--- config.mk ---
export PLATFORM = asap7
export DESIGN_NAME = reg_bank_flat
export DESIGN_NICKNAME = d
export VERILOG_FILES = /design/src/rtl/reg_bank_pkg.sv /design/src/rtl/reg_bank_if.sv /design/src/rtl/reg_bank_rport.sv /design/src/rtl/reg_bank.sv /design/src/flat_wrapper.sv
export SDC_FILE = /design/constraint.sdc
export NUM_CORES = 2
export LEC_CHECK = 0
export ABC_AREA = 1
export ABC_CLOCK_PERIOD_IN_PS = 915
export BUFFER_PORTS_ARGS = -buffer_cell BUFx2_ASAP7_75t_R
export CAP_MARGIN = 20
export CORE_ASPECT_RATIO = 1.75
export CORE_MARGIN = 1
export CORE_UTILIZATION = 60
export CORNER = TC
export DETAILED_ROUTE_END_ITERATION = 10
export GPL_TIMING_DRIVEN = 0
export PLACE_DENSITY = 0.87
export SLEW_MARGIN = 20
export SYNTH_ARGS = -nofsm -noshare
export SYNTH_HDL_FRONTEND = slang
export SYNTH_SLANG_ARGS = --single-unit
export TNS_END_PERCENT = 10
--- constraint.sdc ---
# times in ps, capacitances in fF
create_clock -name clk -period 915 [get_ports clk]
set_clock_uncertainty 15 [all_clocks]
set_input_delay 183 -clock clk [delete_from_list [all_inputs] [get_ports clk]]
set_output_delay 183 -clock clk [all_outputs]
set_load 1 [all_outputs]
--- src/rtl/reg_bank_pkg.sv ---
// Shared constants for the register bank and the ALU that consumes it.
// Build option REG_BANK_BYPASS_EN (used by the read ports) selects write-first forwarding.
package reg_bank_pkg;

  localparam int DATA_W   = 32;
  localparam int NUM_REGS = 32;

  // Keeps a one-entry bank from collapsing the index width to zero bits.
  function automatic int addr_width(input int n);
    return (n > 1) ? $clog2(n) : 1;
  endfunction

  localparam int ADDR_W   = addr_width(NUM_REGS);
  localparam int ZERO_REG = 0;

  typedef logic [DATA_W-1:0] word_t;

endpackage

--- src/rtl/reg_bank_if.sv ---
// Read/write bus between the datapath (master) and the register bank (slave).
// Build option REG_BANK_BYPASS_EN changes bank behaviour only, not this bus.
interface reg_bank_if
  #(parameter int DATA_W = reg_bank_pkg::DATA_W,
    parameter int ADDR_W = reg_bank_pkg::ADDR_W);

  logic              rd_en;
  logic [ADDR_W-1:0] rd_addr1;
  logic [ADDR_W-1:0] rd_addr2;
  logic [DATA_W-1:0] rd_data1;
  logic [DATA_W-1:0] rd_data2;
  logic              rd_valid;
  logic              wr_en;
  logic [ADDR_W-1:0] wr_addr;
  logic [DATA_W-1:0] wr_data;
  logic              wr_done;

  modport master (
    output rd_en, rd_addr1, rd_addr2, wr_en, wr_addr, wr_data,
    input  rd_data1, rd_data2, rd_valid, wr_done
  );

  modport slave (
    input  rd_en, rd_addr1, rd_addr2, wr_en, wr_addr, wr_data,
    output rd_data1, rd_data2, rd_valid, wr_done
  );

endinterface

--- src/rtl/reg_bank_rport.sv ---
// One registered read port of the register bank: index mux, zero/out-of-range rule.
// With REG_BANK_BYPASS_EN defined a same-cycle write is forwarded (write-first).
module reg_bank_rport
  #(parameter int DATA_W   = reg_bank_pkg::DATA_W,
    parameter int NUM_REGS = reg_bank_pkg::NUM_REGS,
    parameter int ADDR_W   = reg_bank_pkg::ADDR_W)
  (
    input  logic                             clk,
    input  logic                             rst_n,
    input  logic                             rd_en_i,
    input  logic [ADDR_W-1:0]                rd_addr_i,
    input  logic                             wr_en_i,
    input  logic [ADDR_W-1:0]                wr_addr_i,
    input  logic [DATA_W-1:0]                wr_data_i,
    input  logic [NUM_REGS-1:0][DATA_W-1:0]  regs_i,
    output logic [DATA_W-1:0]                rd_data_o
  );

  import reg_bank_pkg::*;

  logic [DATA_W-1:0] rdData_d;
  logic [DATA_W-1:0] rdData_q;
  logic              addrLive;

  // Register 0 and indices past the end of the bank always read as zero.
  assign addrLive = (rd_addr_i != ADDR_W'(ZERO_REG)) &&
                    ({1'b0, rd_addr_i} < (ADDR_W+1)'(NUM_REGS));

  always_comb begin
    rdData_d = rdData_q;
    if (rd_en_i) begin
      if (!addrLive) begin
        rdData_d = '0;
      end else begin
        rdData_d = regs_i[rd_addr_i];
`ifdef REG_BANK_BYPASS_EN
        if (wr_en_i && (wr_addr_i == rd_addr_i)) begin
          rdData_d = wr_data_i;
        end
`endif
      end
    end
  end

`ifndef REG_BANK_BYPASS_EN
  logic unusedWrPath;
  assign unusedWrPath = ^{wr_en_i, wr_addr_i, wr_data_i};
`endif

  always_ff @(posedge clk or negedge rst_n) begin
    if (!rst_n) begin
      rdData_q <= '0;
    end else begin
      rdData_q <= rdData_d;
    end
  end

  assign rd_data_o = rdData_q;

endmodule

--- src/rtl/reg_bank.sv ---
// Two-read/one-write register bank with one-cycle registered reads and a write-done pulse.
// Define REG_BANK_BYPASS_EN for write-first same-cycle forwarding; default is read-first.
module reg_bank
  #(parameter int DATA_W   = reg_bank_pkg::DATA_W,
    parameter int NUM_REGS = reg_bank_pkg::NUM_REGS)
  (
    input  logic      clk,
    input  logic      rst_n,
    reg_bank_if.slave bus
  );

  import reg_bank_pkg::*;

  localparam int ADDR_W = addr_width(NUM_REGS);

  logic [NUM_REGS-1:0][DATA_W-1:0] regFile_q;
  logic                            rdValid_q;
  logic                            wrDone_q;
  logic                            wrAccept;
  logic [DATA_W-1:0]               rdData1;
  logic [DATA_W-1:0]               rdData2;

  // Writes to register 0 or beyond the bank are dropped and never signal completion.
  assign wrAccept = bus.wr_en &&
                    (bus.wr_addr != ADDR_W'(ZERO_REG)) &&
                    ({1'b0, bus.wr_addr} < (ADDR_W+1)'(NUM_REGS));

  always_ff @(posedge clk or negedge rst_n) begin
    if (!rst_n) begin
      regFile_q <= '0;
    end else if (wrAccept) begin
      regFile_q[bus.wr_addr] <= bus.wr_data;
    end
  end

  always_ff @(posedge clk or negedge rst_n) begin
    if (!rst_n) begin
      rdValid_q <= 1'b0;
      wrDone_q  <= 1'b0;
    end else begin
      rdValid_q <= bus.rd_en;
      wrDone_q  <= wrAccept;
    end
  end

  reg_bank_rport #(.DATA_W(DATA_W), .NUM_REGS(NUM_REGS), .ADDR_W(ADDR_W)) u_rport1 (
    .clk       (clk),
    .rst_n     (rst_n),
    .rd_en_i   (bus.rd_en),
    .rd_addr_i (bus.rd_addr1),
    .wr_en_i   (bus.wr_en),
    .wr_addr_i (bus.wr_addr),
    .wr_data_i (bus.wr_data),
    .regs_i    (regFile_q),
    .rd_data_o (rdData1)
  );

  reg_bank_rport #(.DATA_W(DATA_W), .NUM_REGS(NUM_REGS), .ADDR_W(ADDR_W)) u_rport2 (
    .clk       (clk),
    .rst_n     (rst_n),
    .rd_en_i   (bus.rd_en),
    .rd_addr_i (bus.rd_addr2),
    .wr_en_i   (bus.wr_en),
    .wr_addr_i (bus.wr_addr),
    .wr_data_i (bus.wr_data),
    .regs_i    (regFile_q),
    .rd_data_o (rdData2)
  );

  assign bus.rd_data1 = rdData1;
  assign bus.rd_data2 = rdData2;
  assign bus.rd_valid = rdValid_q;
  assign bus.wr_done  = wrDone_q;

endmodule

--- src/flat_wrapper.sv ---
// flat-port wrapper written by rule: the top's interface ports become plain ports
module reg_bank_flat import reg_bank_pkg::*;
#(parameter int DATA_W   = reg_bank_pkg::DATA_W,
    parameter int NUM_REGS = reg_bank_pkg::NUM_REGS)
  (clk, rst_n, bus_rd_en, bus_rd_addr1, bus_rd_addr2, bus_wr_en, bus_wr_addr, bus_wr_data, bus_rd_data1, bus_rd_data2, bus_rd_valid, bus_wr_done);
  reg_bank_if #(.DATA_W(DATA_W)) bus_i ();
  input  logic clk;
  input  logic rst_n;
  input wire logic [$bits(bus_i.rd_en)-1:0] bus_rd_en;
  input wire logic [$bits(bus_i.rd_addr1)-1:0] bus_rd_addr1;
  input wire logic [$bits(bus_i.rd_addr2)-1:0] bus_rd_addr2;
  input wire logic [$bits(bus_i.wr_en)-1:0] bus_wr_en;
  input wire logic [$bits(bus_i.wr_addr)-1:0] bus_wr_addr;
  input wire logic [$bits(bus_i.wr_data)-1:0] bus_wr_data;
  output wire logic [$bits(bus_i.rd_data1)-1:0] bus_rd_data1;
  output wire logic [$bits(bus_i.rd_data2)-1:0] bus_rd_data2;
  output wire logic [$bits(bus_i.rd_valid)-1:0] bus_rd_valid;
  output wire logic [$bits(bus_i.wr_done)-1:0] bus_wr_done;
  assign bus_i.rd_en = bus_rd_en;
  assign bus_i.rd_addr1 = bus_rd_addr1;
  assign bus_i.rd_addr2 = bus_rd_addr2;
  assign bus_i.wr_en = bus_wr_en;
  assign bus_i.wr_addr = bus_wr_addr;
  assign bus_i.wr_data = bus_wr_data;
  assign bus_rd_data1 = bus_i.rd_data1;
  assign bus_rd_data2 = bus_i.rd_data2;
  assign bus_rd_valid = bus_i.rd_valid;
  assign bus_wr_done = bus_i.wr_done;
  reg_bank #(.DATA_W(DATA_W), .NUM_REGS(NUM_REGS)) u_core (.clk(clk), .rst_n(rst_n), .bus(bus_i));
endmodule
Word level (Yosys, flattened, before mapping)

Index checks and enable logic that the tools add are counted.

Register bits after elaboration: 1090
Bits of input ports: 51
Output and inout bits: 66
Logic and storage cells: 54

Order comparisons: 4
Multiplexer cells: 9
Reductions and logical operators: 5

Operator list:

| operator           | count |
|---|---|
| $bwmux 1024        | 1 |
| $bmux 32 s5        | 2 |
| $demux 32 s5       | 1 |
| $mux 32            | 5 |
| $lt 5x6->1 const B | 3 |
| $reduce_bool 5->1  | 3 |
| $ge 5x1->1 const B | 1 |
| $logic_and 1x1->1  | 2 |

Depth between registers and ports, before layout

Depth after elaboration: 5
Gate-level depth with buffers: 11
Gate-level depth less buffers: 8

By module

From an unflattened synthesis, not the netlist that was laid out.

Cells, all modules: 9444
Area, all modules: 1207.428 um2

By module, submodules not included:

| module         | instances | cells each | area each (um2) | seq. area each (um2) |
|---|---|---|---|---|
| reg_bank       | 1         | 4902       | 748.945         | 376.806 |
| reg_bank_rport | 2         | 2271       | 229.241         | 12.131 |

Worst setup path before layout

OpenSTA, ideal clock, no wires.

Path type: input -> register
Start: input port bus_rd_addr1[0]
End: register u_core.u_rport1.rdData_q[17], in the netlist u_core.u_rport1.rd_data_o[17]
Library setup time: 23.8 ps
Data arrival time: 409.5 ps
Data required time: 876.2 ps
Path slack: 466.7 ps
Stages on the path: 11
Buffers on the path: 3
Cells stage by stage: BUFx2 > INVx2 > NOR2x1 > BUFx2 > BUFx2 > NAND2x1 > NAND2x1 > OAI21x1 > NOR2x1 > OAI21x1 > OAI21x1

Word-level cells in the longest chain between the ends: 3
Elaborated cells between the ends (all ways): 4
Those cells by class: 3 x mux; 1 x reduce/logical

Ends and longest elaborated chain:

| item                          | line                 | RTL |
|---|---|---|
| from (decl)                   | flat_wrapper.sv:10   | `input wire logic [$bits(bus_i.rd_addr1)-1:0] bus_rd_addr1;` |
| $bmux 32 s5                   | reg_bank_rport.sv:35 | `rdData_d = regs_i[rd_addr_i];` |
| $mux 32 (implied by the code) | reg_bank_rport.sv:35 |  |
| $mux 32 *                     | reg_bank_rport.sv:32 | `if (!addrLive) begin` |
| to (signal assigned)          | reg_bank_rport.sv:54 | `rdData_q <= rdData_d;` |
| to (decl)                     | reg_bank_rport.sv:22 | `logic [DATA_W-1:0] rdData_q;` |

Every way passes the cells marked *; elsewhere a longest branch is shown, timed or not. The select of a mux whose other input is x is not followed.
A chain may end at the register's enable or synchronous reset.

Final worst setup path

Start: input port bus_rd_addr2[0]
End: register u_core.u_rport2.rdData_q[11], in the netlist u_core.u_rport2.rd_data_o[11]

Word-level cells in the longest chain between the ends: 3
Elaborated cells between the ends (all ways): 4
Those cells by class: 3 x mux; 1 x reduce/logical

Ends and longest elaborated chain:

| item                          | line                 | RTL |
|---|---|---|
| from (decl)                   | flat_wrapper.sv:11   | `input wire logic [$bits(bus_i.rd_addr2)-1:0] bus_rd_addr2;` |
| $bmux 32 s5                   | reg_bank_rport.sv:35 |  |
| $mux 32 (implied by the code) | reg_bank_rport.sv:35 |  |
| $mux 32 *                     | reg_bank_rport.sv:32 |  |
| to (signal assigned)          | reg_bank_rport.sv:54 |  |
| to (decl)                     | reg_bank_rport.sv:22 |  |

Marks and branches as above.

==> reports/metrics.csv <==
metric,value,unit
"Hold Vio Cnt, Final",0,
P_sw,1.62,mW
CTS resizes,0,
routed vias/inst,9.60,
dpl cells,9683,
clk slew on worst S/H paths,18,ps
leakage,749,nW
M4 wire len,9.29,mm
row count,203,
RSZ-0062 raised after global routing,false,
diode count,0,
combinational share of power,0.329,
post-CTS setup buffers,0,
Root Buffer,BUFx16f,
final period demand of the worst path,529,ps
total grt overflow,0,
I/O pins,117,
clock sinks,1058,
Post-Syn Area,1040,sq um
CTS buffer count,50,
Fmax,1890,MHz
clk buf depth,3,
worst-skew pair later-pin latency,107,ps
area of the core,1720,sq um
routed wl M3,20.3,mm
Cell Int Power,2.63,mW
"commonest non-fill, non-tap cells in the layout","NAND2x1 (1,168), DFFASRHQNx1 (1,058), TIEHIx1 (1,058), NOR2x1 (1,018), OAI21x1 (865)",
Final HPWL DP,36.4,mm
DR DRC count,0,
Seq pwr share,0.399,
WL/cell,4.95,um
"FFs w/ async S/R, synth",1.00,
critical path class,input port to flop,
Synth area leaders,"DFFASRHQNx1 (39%), NAND2x1 (9.8%), OAI21x1 (9.7%)",
Synth top area share,0.385,
GP Congestion,0.851,
Rel. slew slack,0.332,
Worst Hold Slack,52.4,ps
"Cell Count, Final, Fillers Out",9776,
status,"finished, final reports clean",
crit-path max cell delay,76,ps
R2R setup slack,647,ps
Critical-path top delay cell,BUFx2,
first-pass GRT wire length,61.9,mm
Worst Path Required,993,ps
Final ANT Viol Nets,0,
final setup vio count,0,
H-tree depth,2,
syn_area_per_cell,0.130,sq um
"FF+latch count, synth",1058,
Most Frequent Cell on Critical Path,BUFx2,
Max VDD drop,0.00272,V
fraction of layout cells with a size suffix above 1,0.162,
final worst slack,386,ps
CTS tree,built,
Initial Util,0.604,
number of distinct library cells after synthesis,24,
Util after Layout,0.663,
top_reg_cell synth,DFFASRHQNx1,
Switching Share,0.381,
pin count of the biggest net entering global routing,79,
CP Capture Type,flop,
Syn Inst Count,8007,
Global Route Usage Sum,0.293,
Die Width,33.5,um
Routed WL,48.4,mm
DR pass1 iterations,8,
hold crit path type,flop to flop,
Top Layer Used,M7,
Max-Cap Viols,0,
"most common cell after layout, fill and taps aside",NAND2x1,
M2 wire length,8.22,mm
die area,1910,sq um
pwr dens,3720,nW/um^2
period utilization,0.579,
crit start category,input port,
CTS Hold Bufs,0,
area grow syn2layout,9.81,%
synth warn,1,
vias in the first global route,78300,
Final #Nets,9278,
Max Fanout on Critical Path,10,
"Seq/Total Area, Yosys",0.385,
critical path arrival,608,ps
Port-buffer cells,96,
Die Span Y,57.1,um
Worst-Margin Slew,214,ps
CP cell instances,"BUFx2, INVx1, BUFx2, BUFx2, BUFx2, AOI211x1, OAI21x1, OAI21x1, NOR2x1, OAI21x1",
clock share of power,0.271,
dpl ws,334,ps
largest area contributor in the netlist,DFFASRHQNx1,
Initial DRC Count,3279,
total number of vias,93900,
Final Max Slew Viols,0,
==> routing by layer <==
layer | vias to the layer above | track usage
M1 | 27100 | -
M2 | 47100 | 0.427
M3 | 14100 | 0.530
M4 | 4749 | 0.167
M5 | 667 | 0.322
M6 | 205 | 0.00997
M7 | - | 0.0357
==> synthesized netlist by cell type (6+ instances only) <==
| library cell | count |
|---|---|
| AND2x2 | 301 |
| AND3x1 | 12 |
| AO21x1 | 850 |
| AOI211x1 | 217 |
| AOI21x1 | 598 |
| BUFx2 | 597 |
| BUFx3 | 26 |
| BUFx4 | 18 |
| BUFx5 | 12 |
| BUFx6f | 24 |
| DFFASRHQNx1 | 1058 |
| INVx1 | 814 |
| INVx2 | 6 |
| NAND2x1 | 1168 |
| NAND3x1 | 32 |
| NOR2x1 | 1018 |
| NOR3x1 | 49 |
| OA21x2 | 303 |
| OAI21x1 | 865 |
| OAI22x1 | 28 |
==> sequential cells by signal, summed over array words and instances, names as in the netlist <==
signal and cells:
u_core.u_rport1.rd_data_o 32, u_core.bus.wr_done 1, u_core.regFile_q 992, u_core.bus.rd_valid 1
u_core.u_rport2.rd_data_o 32
==> power groups by stage <==
stage               Clock (mW)  Combinational [mW]  Sequential [mW]
floorplan                    0                1.06             1.68
global placement             0                1.30             1.76
detailed placement           0                1.33             1.72
CTS                       1.12                1.34             1.69
global route              1.15                1.40             1.71
finish                    1.15                1.40             1.70
==> critical path, delay by kind of cell <==
family,cells,cell delay [ps]
AND/OR/NAND/NOR,1,31
buffers and inverters,5,219
AO/OA/AOI/OAI,4,127
==> cells by family (layout without fill, tap and decap cells) <==
group           count (synthesis)  count (layout)  synth area share
buf+inv                      1499            1703            0.0853
simple gates                 2588            2588             0.224
other cells                     1            1058         0.0000420
flops                        1058            1058             0.385
compound gates               2861            2861             0.306
==> worst paths after layout <==
kind,from,cells past startpoint,to
setup / recovery,bus_rd_addr2[0],10,u_core.u_rport2.rd_data_o[11]
hold / removal,u_core.u_rport2.rd_data_o[12],3,u_core.u_rport2.rd_data_o[12]
setup reg to reg,u_core.regFile_q[942],7,u_core.u_rport1.rd_data_o[14]
hold reg to reg,u_core.u_rport2.rd_data_o[12],3,u_core.u_rport2.rd_data_o[12]
max in group asynchronous,rst_n,5,u_core.regFile_q[795]
min in group asynchronous,rst_n,1,u_core.regFile_q[69]
==> final cells by class <==
| type | instances | area, sq um |
|---|---|---|
| clock buffers | 74 | 25.8 |
| fillers | 8621 | 580 |
| plain buffers | 679 | 52.8 |
| well taps | 508 | 14.8 |
| inverters | 820 | 36.0 |
| tie cells | 1058 | 46.3 |
| flip-flops and latches | 1058 | 401 |
| clock inverters | 19 | 1.62 |
| repair buffers | 111 | 13.7 |
| multi-input cells | 5449 | 551 |
==> metrics by stage <==
stage / TNS (ps) / area, sq um / total power, mW
after floorplan: 0 / 1090 / 2.74
after global routing: 0 / 1140 / 4.27
after detailed placement: 0 / 1120 / 3.05
after CTS: 0 / 1140 / 4.15
after global placement: -1272340 / 1110 / 3.06
final: 0 / 1140 / 4.25
Note: power is estimated with default switching activity, not from simulation.
